<file path="config.mk">
export PLATFORM = asap7
export DESIGN_NAME = stopwatch_run_ctrl
export DESIGN_NICKNAME = d
export VERILOG_FILES = /design/src/rtl/stopwatch_pkg.sv /design/src/rtl/stopwatch_run_ctrl_debounce.sv /design/src/rtl/stopwatch_run_ctrl.sv
export SDC_FILE = /design/constraint.sdc
export NUM_CORES = 1
export LEC_CHECK = 0
export ABC_AREA = 1
export ABC_CLOCK_PERIOD_IN_PS = 240
export BUFFER_PORTS_ARGS = -buffer_cell BUFx2_ASAP7_75t_R
export CAP_MARGIN = 40
export CORE_ASPECT_RATIO = 2
export CORE_MARGIN = 1.5
export CORE_UTILIZATION = 30
export CORNER = BC
export CTS_CLUSTER_SIZE = 40
export DETAILED_ROUTE_END_ITERATION = 8
export SLEW_MARGIN = 20
export SYNTH_ARGS = -nofsm -noshare
export SYNTH_HDL_FRONTEND = slang
export SYNTH_SLANG_ARGS = --single-unit
</file>
<file path="constraint.sdc">
# times in ps, capacitances in fF
create_clock -name clk -period 240 [get_ports clk]
set_input_delay 36 -clock clk [delete_from_list [all_inputs] [get_ports clk]]
set_output_delay 36 -clock clk [all_outputs]
set_load 3 [all_outputs]
</file>
<file path="src/rtl/stopwatch_pkg.sv">
// Shared stopwatch types and defaults: state encoding seen on state_o and
// count-bus defaults shared with counterCtrl/bcdCtrl.
package stopwatch_pkg;

    typedef enum logic [1:0] {
        ST_IDLE  = 2'd0,
        ST_RUN   = 2'd1,
        ST_LAP   = 2'd2,
        ST_PAUSE = 2'd3
    } state_e;

    localparam int CNT_W_DEF   = 7;
    localparam int CNT_MAX_DEF = 99;

    function automatic logic is_running(input state_e s);
        return (s == ST_RUN) || (s == ST_LAP);
    endfunction

endpackage

</file>
<file path="src/rtl/stopwatch_run_ctrl_debounce.sv">
// Button conditioner: 2-FF synchroniser, stable-sample counter and a
// single-cycle pulse on each debounced rising edge.
module btn_debounce #(
    parameter int DB_CYCLES = 1_000_000
) (
    input  logic clk,
    input  logic clr,
    input  logic btn_i,
    output logic press_o
);

    localparam int DBW = (DB_CYCLES > 1) ? $clog2(DB_CYCLES) : 1;

    logic           sync1_q, sync2_q;
    logic           level_q, level_prev_q, press_q;
    logic [DBW-1:0] stable_q;

    always_ff @(posedge clk) begin
        if (clr) begin
            sync1_q      <= 1'b0;
            sync2_q      <= 1'b0;
            level_q      <= 1'b0;
            level_prev_q <= 1'b0;
            press_q      <= 1'b0;
            stable_q     <= '0;
        end else begin
            sync1_q      <= btn_i;
            sync2_q      <= sync1_q;
            level_prev_q <= level_q;
            press_q      <= level_q & ~level_prev_q;
            // level flips only after DB_CYCLES consecutive samples disagree with it
            if (sync2_q == level_q) begin
                stable_q <= '0;
            end else if (stable_q == DBW'(DB_CYCLES - 1)) begin
                level_q  <= sync2_q;
                stable_q <= '0;
            end else begin
                stable_q <= stable_q + 1'b1;
            end
        end
    end

    assign press_o = press_q;

endmodule

</file>
<file path="src/rtl/stopwatch_run_ctrl.sv">
// Run/lap/reset sequencer: debounced buttons drive the IDLE/RUN/LAP/PAUSE
// FSM, the count-tick prescaler, the counter clear pulse and the lap freeze.
module stopwatch_run_ctrl
    import stopwatch_pkg::*;
#(
    parameter int CNT_W     = CNT_W_DEF,
    parameter int CNT_MAX   = CNT_MAX_DEF,
    parameter int TICK_DIV  = 10_000_000,
    parameter int DB_CYCLES = 1_000_000,
    parameter int AUTO_STOP = 1
) (
    input  logic             clk,
    input  logic             clr,
    input  logic             btn_ss,
    input  logic             btn_lap,
    input  logic [CNT_W-1:0] cnt_in,
    output logic             cnt_tick,
    output logic             cnt_clr,
    output logic             run,
    output logic             lap_active,
    output logic [CNT_W-1:0] disp_cnt,
    output logic [1:0]       state_o
);

    localparam int PW = (TICK_DIV > 1) ? $clog2(TICK_DIV) : 1;

    logic ss_press, lap_press;

    btn_debounce #(.DB_CYCLES(DB_CYCLES)) u_db_ss (
        .clk    (clk),
        .clr    (clr),
        .btn_i  (btn_ss),
        .press_o(ss_press)
    );

    btn_debounce #(.DB_CYCLES(DB_CYCLES)) u_db_lap (
        .clk    (clk),
        .clr    (clr),
        .btn_i  (btn_lap),
        .press_o(lap_press)
    );

    state_e           state_q, state_d;
    logic [PW-1:0]    presc_q, presc_d;
    logic [CNT_W-1:0] lap_q, lap_d;
    logic             tick_q, tick_d;
    logic             cclr_q, cclr_d;
    logic             run_q, lap_active_q;
    logic             at_terminal;

    always_comb begin
        state_d     = state_q;
        presc_d     = presc_q;
        lap_d       = lap_q;
        tick_d      = 1'b0;
        cclr_d      = 1'b0;
        at_terminal = 1'b0;
        case (state_q)
            ST_IDLE: begin
                presc_d = '0;
                if (ss_press) state_d = ST_RUN;
            end
            ST_RUN, ST_LAP: begin
                if (presc_q == PW'(TICK_DIV - 1)) begin
                    presc_d = '0;
                    if ((AUTO_STOP != 0) && (cnt_in == CNT_W'(CNT_MAX))) begin
                        at_terminal = 1'b1;
                        state_d     = ST_PAUSE;
                    end else begin
                        tick_d = 1'b1;
                    end
                end else begin
                    presc_d = presc_q + 1'b1;
                end
                // terminal-count pause overrides any press on the same cycle; ss beats lap
                if (!at_terminal) begin
                    if (ss_press) begin
                        state_d = ST_PAUSE;
                    end else if (lap_press) begin
                        if (state_q == ST_RUN) begin
                            state_d = ST_LAP;
                            lap_d   = cnt_in;
                        end else begin
                            state_d = ST_RUN;
                        end
                    end
                end
            end
            ST_PAUSE: begin
                if (ss_press) begin
                    state_d = ST_RUN;
                end else if (lap_press) begin
                    state_d = ST_IDLE;
                    presc_d = '0;
                    cclr_d  = 1'b1;
                end
            end
            default: state_d = ST_IDLE;
        endcase
    end

    always_ff @(posedge clk) begin
        if (clr) begin
            state_q      <= ST_IDLE;
            presc_q      <= '0;
            lap_q        <= '0;
            tick_q       <= 1'b0;
            cclr_q       <= 1'b0;
            run_q        <= 1'b0;
            lap_active_q <= 1'b0;
        end else begin
            state_q      <= state_d;
            presc_q      <= presc_d;
            lap_q        <= lap_d;
            tick_q       <= tick_d;
            cclr_q       <= cclr_d;
            run_q        <= is_running(state_d);
            lap_active_q <= (state_d == ST_LAP);
        end
    end

    assign cnt_tick   = tick_q;
    assign cnt_clr    = cclr_q;
    assign run        = run_q;
    assign lap_active = lap_active_q;
    assign state_o    = state_q;
    assign disp_cnt   = lap_active_q ? lap_q : cnt_in;

endmodule

</file>
; Word level (Yosys, flattened, before mapping)
; Index checks and enable logic that the tools add are counted.
[op_classes]
add_sub_neg = 3
n_eq_ne = 13
n_mux = 20
n_bitwise = 11
reduce_logical = 11
[ops]
columns = op, count
row1 = two-way mux 24 bit, 3
row2 = one-hot mux 24 bit (3 select lines), 1
row3 = adder 20 x 1 -> 20 bit (second input constant), 2
row4 = equality test 20 bit (second input constant), 2
row5 = adder 24 x 1 -> 24 bit (second input constant), 1
row6 = equality test 24 bit (second input constant), 1
row7 = two-way mux 2 bit, 9
row8 = OR reduction 3 bit, 4
row9 = inverter 1 bit, 9
row10 = equality test 7 bit (second input constant), 1
row11 = two-way mux 7 bit, 1
row12 = equality test 2 bit (second input constant), 3
row13 = one-hot mux 2 bit (3 select lines), 1
row14 = AND reduction 2 bit, 3
row15 = two-way mux 1 bit, 5
row16 = AND reduction 5 bit, 1
row17 = equality test 2 x 1 -> 1 bit (second input constant), 2
row18 = bitwise AND 1 bit, 2
row19 = equality test 1 bit, 2
row20 = zero test 2 bit, 1
row21 = inequality test 2 x 1 -> 1 bit (second input constant), 1
row22 = inequality test 2 bit (second input constant), 1
row23 = OR reduction 2 bit, 1
row24 = logical OR 1 bit, 1
[totals]
register_bits = 87
in_bits = 11
elab_cells = 77

; Logic depth before layout (Yosys ltp)
; Gate-level depths: netlist of run 1.
[depth]
ltp_word = 9
ltp_mapped = 12
ltp_nobuf = 12

; Modules after synthesis
; A second synthesis of run 1 with hierarchy kept.
[unflattened]
cells_unflattened = 613
hier_area_um2 = 77.259
[by_module_without_submodules]
columns = module, instances, cells_per_inst, area_per_inst_um2, seq_area_each_um2
row1 = btn_debounce, 2, 161, 21.826, 7.290
row2 = stopwatch_run_ctrl, 1, 291, 33.607, 10.789

; Least setup slack after synthesis of run 1
; Ideal clock, no wire load.
[synth_timing]
kind = register to register
startpoint = register u_db_ss.stable_q[0]
endpoint = register u_db_ss.stable_q[4]
setup_ps = 15.2
arrival_ps = 205.7
setup_slack_ps = 19.1
stages_incl_launch_ff = 10
path_cell_list = DFFHQNx1 -> NOR2x2 -> NAND2x2 -> NOR2x2 -> NAND2x2 -> NOR2x2 -> AND2x4 -> AOI21x1 -> BUFx6f -> AND3x2
[synth_via]
elab_chain_cells = 2
elab_cells_between_ends = 3
classes_between = 1 x add/sub / 1 x eq/ne / 1 x reduce/logical
[synth_lines]
columns = item, line
row1 = "start, declared", stopwatch_run_ctrl_debounce.sv:16  ; logic [DBW-1:0] stable_q;
row2 = "start signal, assigned", stopwatch_run_ctrl_debounce.sv:38  ; stable_q <= stable_q + 1'b1;
row3 = branches (longest 2 deep; another with adder 20 x 1 -> 20 bit), n/a
; Parallel ways; which one is timed is not known.
; A chain may end at the register's enable or synchronous reset.

; Worst setup path after layout of run 1
[layout_timing]
startpoint = register presc_q[1]
endpoint = register presc_q[18]
[layout_via]
elab_chain_cells = 3
elab_cells_between_ends = 4
classes_between = 1 x add/sub / 1 x eq/ne / 2 x mux
[layout_lines]
columns = item, line
row1 = "start, declared", stopwatch_run_ctrl.sv:44  ; logic [PW-1:0] presc_q, presc_d;
row2 = "start signal, assigned", stopwatch_run_ctrl.sv:113  ; presc_q <= presc_d;
row3 = adder 24 x 1 -> 24 bit / equality test 24 bit (equally long branches), "stopwatch_run_ctrl.sv:73, stopwatch_run_ctrl.sv:64"
row4 = two-way mux 24 bit *, stopwatch_run_ctrl.sv:64  ; if (presc_q == PW'(TICK_DIV - 1)) begin
row5 = one-hot mux 24 bit (3 select lines) *, stopwatch_run_ctrl.sv:58  ; case (state_q)
; Every way passes the cells marked *; elsewhere a longest branch is shown, timed or not.

==> results.yml, run 1 <==
logic_synthesis:
  synthAdderAreaFrac_pct: 0
  yosysUniqueCellTypes: 34
  synth_xor_area_share_pct: 0.940
  synth_nets: 566
  ys_seq_area_share_pct: 37.2
  synth_cells: 555
  ys_ff_latch: 87
  yosysMostFrequentCell: "DFFHQNx1"
  synth_comb_area_leader: "simple AND/OR/NAND/NOR gates"
  yosys_warnings: 1
  async_reset_ff_share_pct: 0
  synth_top_area_share_pct: 37.2
  synth-compound-area-share_pct: 15.6
  synthesis.area_sq_um: 68.3
  synthSimpleGateAreaFrac_pct: 38.7
  synthFlopType: "DFFHQNx1"
  yosys.area.top_type: "DFFHQNx1"
  synthTopCellsByArea: "DFFHQNx1 37%, NAND2x1 11%, NOR2x1 8.2%"
  synth_common_cells: "87 x DFFHQNx1, 82 x NAND2x1, 79 x INVx1, 64 x NOR2x1, 36 x AND3x1"
  synth_area_per_cell_sq_um: 0.123
floorplan:
  die_w_um: 13.7
  dieHeight_um: 24.3
  die_area_sq_um: 333
  num_rows: 78
  start_util_pct: 30.5
  core_sq_um: 224
  ioPinCount: 24
cts:
  clock_path_buffers: 2
  cts_root_buf: "BUFx4"
  cts_setup_buffers: 0
  cts_made_buffers: 9
  htree_levels: 3
  cts_tree: "built"
  clk_pin_slew_ps: 23
  clock_sinks: 87
  clk_latency_ps: 51
power_and_ir_drop:
  p_leak_nw: 45.4
  vdd_ir_drop_max_mv: 4.55
  power_mw: 0.925
  power_per_cell_area_nw_per_um2: 11900
global_routing:
  grt_start_max_net_pins: 20
  grt.overflow.total: 0
  grt_pass1_vias: 4500
  grt_pass1_wl_um: 2130
  grt_use_total_pct: 5.10
sta:
  slew_violations: 0
  holdWs_ps: 5.57
  maxSlewHeadroom_pct: 77.9
  fin_ws_ps: 13.0
  fmax_ghz: 4.41
  final-hold-violation-count: 0
  finalCritPeriodShare_pct: 94.6
  clock_skew_ps: 3.76
  tightestPinTransition_ps: 70.7
  setup_violations: 0
  rsz0062_at_grt: "no"
  tns_ps: 0
  period_needed_ps: 227
worst_setup_path:
  arrival_ps: 267
  critPathBufInv: 1
  cpMaxStageDelayCell: "DFFHQNx1"
  worstPathCellList: "NOR2x2 -> NAND2x2 -> NOR2x1 -> AND2x2 -> NAND2x1 -> INVx2 -> NAND2x2 -> NOR2x1 -> XOR2x2 -> NAND2x1 -> AOI21x1"
  path_class: "flip-flop to flip-flop"
  slowest_delay_ps: 52
  crit_fanout: 6
  start_kind: "flip-flop"
  path_delay_family: "simple AND/OR/NAND/NOR gates"
  reg2reg_depth: 11
  cp.required_ps: 280
  worstSetupPathDepth: 11
  end_kind: "flip-flop"
place:
  port_buffers: 23
  dpl_cell_area_sq_um: 74.9
  hpwl_um: 1080
  dp_slack_ps: 13.4
  dp_cells: 737
  place_congestion: 0.496
cells_and_area:
  fin_cells: 755
  post-route-util_pct: 34.5
  seqCellArea_sq_um: 25.4
  area_growth_pct: 13.3
  final_nets: 605
  multiInputGateArea_sq_um: 37.7
  fillers: 1090
  final_area_sq_um: 77.4
  diodes: 0
  drive_gt1_share_pct: 24.0
hold_path:
  min_path_type: "input pin to flip-flop"
  holdPathStages: 2
detailed_routing:
  drt_iter0_markers: 101
  viasPerCell: 5.89
  drc_errors: 0
  dr.pass1.iters: 4
  vias: 4449
  wire_per_inst_um: 1.75
  postRouteAntennaNets: 0
  finalWirelength_um: 1320
run:
  drv_cap: 0
run_status:
  status: "complete, no violations"
-- power by group --
part,internal [mW],switching [mW],total (mW)
combinational,0.0116,0.0174,0.0291
sequential,0.543,0.00116,0.544
clock,0.117,0.234,0.351
total,0.672,0.252,0.925
-- what timing repair did --
item,4_1_cts,5_1_grt
hold endpoints to repair,2,0
endpoints found under the setup margin,0,1
resized for setup,0,1
hold buffers,2,0
-- registers in the layout, indices dropped and copies added, names as in the netlist --
name / flops
u_db_lap.press_o: 1
u_db_lap.stable_q: 20
u_db_ss.sync1_q: 1
lap_active: 1
cnt_clr: 1
u_db_ss.press_o: 1
u_db_lap.level_prev_q: 1
u_db_ss.level_prev_q: 1
u_db_lap.sync2_q: 1
presc_q: 24
u_db_ss.sync2_q: 1
u_db_ss.stable_q: 20
u_db_lap.level_q: 1
lap_q: 7
u_db_ss.level_q: 1
u_db_lap.sync1_q: 1
state_o: 2
run: 1
cnt_tick: 1
-- logic make-up (layout without fill, tap and decap cells) --
logic type | count (synthesis) | count (layout)
DFF | 87 | 87
and+or+nand+nor | 266 | 266
buffers and inverters | 102 | 146
AOI/OAI and AO/OA | 96 | 96
xor gates and xnor gates | 4 | 4
-- cell usage in the layout (no fill, tap or decap), types with 10 or more instances in the layout --
cell	netlist	layout
AND2x2	21	21
AND3x1	36	36
AO21x1	22	22
AOI21x1	26	26
BUFx2	10	25
BUFx3	6	19
DFFHQNx1	87	86
INVx1	79	79
NAND2x1	82	82
NAND3x1	13	13
NOR2x1	64	64
OA211x2	14	14
OA21x2	10	10
OAI21x1	17	17
-- final timing paths --
path,slack [ps],start,to
setup / recovery,13,presc_q[1]$_SDFFE_PP0P_,presc_q[18]$_SDFFE_PP0P_
hold / removal,6,cnt_in[4],lap_q[4]$_SDFFE_PP0P_
setup reg to reg,13,presc_q[1]$_SDFFE_PP0P_,presc_q[18]$_SDFFE_PP0P_
hold reg to reg,33,u_db_ss.sync1_q$_SDFF_PP0_,u_db_ss.sync2_q$_SDFF_PP0_
-- worst reg2reg max path, stage delays in order, from the launching register on --
cell      delay (ps)
DFFHQNx1          52
NOR2x2            16
NAND2x2           19
NOR2x1            12
AND2x2            18
NAND2x1           13
INVx2             11
NAND2x2           16
NOR2x1            15
XOR2x2            28
NAND2x1            7
AOI21x1            9
-- per-layer routing --
layer  wire length [um]  vias up  track usage (%)
M3                  775      122             12.1
M1                    -     1868                -
M2                  429     2434             8.74
M4                   72       25             1.50
M5                   43        0             2.04
M7                    0        -                0
M6                    0        0                0
-- cell type report --
| type | instances | share of cell area (%) |
|---|---|---|
| clock inverters | 7 | 1.81 |
| inverters | 85 | 4.92 |
| well taps | 156 | 5.88 |
| multi-input cells | 366 | 48.7 |
| repair buffers | 45 | 4.69 |
| flip-flops and latches | 87 | 32.8 |
| clock buffers | 9 | 1.19 |
Power figures use the tool's default switching activity.
==> inputs of run 2 (changes only) <==
--- a/config.mk
+++ b/config.mk
@@ -6,16 +6,18 @@
 export NUM_CORES = 1
 export LEC_CHECK = 0
 export ABC_AREA = 1
-export ABC_CLOCK_PERIOD_IN_PS = 240
+export ABC_CLOCK_PERIOD_IN_PS = 270
 export BUFFER_PORTS_ARGS = -buffer_cell BUFx2_ASAP7_75t_R
 export CAP_MARGIN = 40
 export CORE_ASPECT_RATIO = 2
 export CORE_MARGIN = 1.5
 export CORE_UTILIZATION = 30
 export CORNER = BC
+export CTS_CLUSTER_DIAMETER = 50
 export CTS_CLUSTER_SIZE = 40
 export DETAILED_ROUTE_END_ITERATION = 8
 export SLEW_MARGIN = 20
 export SYNTH_ARGS = -nofsm -noshare
 export SYNTH_HDL_FRONTEND = slang
 export SYNTH_SLANG_ARGS = --single-unit
+export TNS_END_PERCENT = 10
==> constraint.sdc (replaced) <==
# times in ps, capacitances in fF
create_clock -name clk -period 270 [get_ports clk]
set_input_delay 40.5 -clock clk [delete_from_list [all_inputs] [get_ports clk]]
set_output_delay 40.5 -clock clk [all_outputs]
set_load 3 [all_outputs]
==> results.yml, run 2 (synthesis gave the netlist of run 1 again) <==
detailed_routing:
  wire_per_inst_um: 1.66
  viasPerCell: 5.78
  drc_errors: 0
  postRouteAntennaNets: 0
  drt_iter0_markers: 40
  vias: 4292
  dr.pass1.iters: 3
  finalWirelength_um: 1230
cells_and_area:
  largest_register_ffs: 24
  largest-register: "presc_q"
  final_nets: 592
  final_area_sq_um: 76.1
  fin_cells: 742
  final_common_cell: "DFFHQNx1"
  drive_gt1_share_pct: 22.2
  area_growth_pct: 11.4
  post-route-util_pct: 34.0
  final_cell_mix: "87 x DFFHQNx1, 82 x NAND2x1, 79 x INVx1"
  reg_top3: "presc_q (24), u_db_lap.stable_q (20), u_db_ss.stable_q (20)"
  diodes: 0
cts:
  cts_tree: "built"
  cts_root_buf: "BUFx4"
  cts_made_buffers: 9
  clock_path_buffers: 2
  clock_sinks: 87
  clk_pin_slew_ps: 20
  cts_setup_buffers: 0
  htree_levels: 3
  clk_latency_ps: 49
worst_setup_path:
  start_kind: "flip-flop"
  worstPathCellList: "NOR2x2 -> NAND2x2 -> NOR2x1 -> AND2x2 -> NAND2x1 -> INVx2 -> NAND2x2 -> NOR2x1 -> XOR2x2 -> NAND2x1 -> AOI21x1"
  crit_fanout: 6
  cpMaxStageDelayCell: "DFFHQNx1"
  slowest_delay_ps: 53
  path_class: "flip-flop to flip-flop"
  path_delay_family: "simple AND/OR/NAND/NOR gates"
  critPathBufInv: 1
  end_kind: "flip-flop"
  cp.required_ps: 308
  r2r_slack_ps: 34
  arrival_ps: 274
sta:
  rsz0062_at_grt: "no"
  fin_ws_ps: 33.6
  holdWs_ps: 11.8
  period_needed_ps: 236
  clock_skew_ps: 3.40
  slew_violations: 0
  finalCritPeriodShare_pct: 87.5
  fmax_ghz: 4.23
  final-hold-violation-count: 0
  maxSlewHeadroom_pct: 70.3
  tns_ps: 0
  tightestPinTransition_ps: 95.2
  setup_violations: 0
global_routing:
  grt_pass1_vias: 4297
  grt_start_max_net_pins: 21
  grt_pass1_wl_um: 2020
  grt_use_total_pct: 4.75
  grt.overflow.total: 0
run:
  drv_cap: 0
power_and_ir_drop:
  p_leak_nw: 44.0
  vdd_ir_drop_max_mv: 7.23
  power_mw: 0.887
  power_per_cell_area_nw_per_um2: 11700
hold_path:
  min_path_type: "input pin to flip-flop"
run_status:
  status: "complete, no violations"
floorplan:
  start_util_pct: 30.5
  core_sq_um: 224
  dieHeight_um: 24.3
  die_area_sq_um: 333
  num_rows: 78
  ioPinCount: 24
  die_w_um: 13.7
place:
  place_congestion: 0.492
  port_buffers: 23
  dp_slack_ps: 32.5
  dp_cells: 724
  dpl_cell_area_sq_um: 73.7
  hpwl_um: 998
[run 2: cell types whose count changed in the layout (fill, tap and decap cells not counted), sizes merged]
| cell | previous run | this run |
|---|---|---|
| INV | 89 | 87 |
| BUF | 54 | 46 |
| CKINVDC | 3 | 0 |
[run 2: metal layers]
| metal | vias to the layer above | global-route usage, % | wire length, um |
|---|---|---|---|
| M7 | - | 0 | 0 |
| M6 | 0 | 0 | 0 |
| M5 | 0 | 1.81 | 34 |
| M4 | 21 | 1.08 | 57 |
| M3 | 106 | 11.1 | 702 |
| M2 | 2323 | 8.78 | 437 |
| M1 | 1842 | - | - |
[run 2: cell type report]
| type | instances | area, sq um |
|---|---|---|
| fillers | 1062 | 148 |
| well taps | 156 | 4.55 |
| flip-flops and latches | 87 | 25.4 |
| clock inverters | 2 | 0.175 |
| inverters | 85 | 3.81 |
| clock buffers | 14 | 2.06 |
| repair buffers | 32 | 2.43 |
| multi-input cells | 366 | 37.7 |
[run 2: timing repair]
| item | in CTS | in global routing |
|---|---|---|
| gates resized for setup | 0 | 0 |
| endpoints found under the hold margin | 1 | 1 |
| hold buffers | 1 | 1 |
[run 2: worst paths after layout]
path | from | end | cells past startpoint
setup / recovery | presc_q[0]$_SDFFE_PP0P_ | presc_q[18]$_SDFFE_PP0P_ | 11
hold / removal | cnt_in[4] | lap_q[4]$_SDFFE_PP0P_ | 2
setup reg to reg | presc_q[0]$_SDFFE_PP0P_ | presc_q[18]$_SDFFE_PP0P_ | 11
hold reg to reg | u_db_ss.sync1_q$_SDFF_PP0_ | u_db_ss.sync2_q$_SDFF_PP0_ | 1
[run 2: power by group]
group	switching (mW)	internal (mW)
logic	0.0151	0.0100
registers	0.00102	0.483
clock network	0.176	0.201
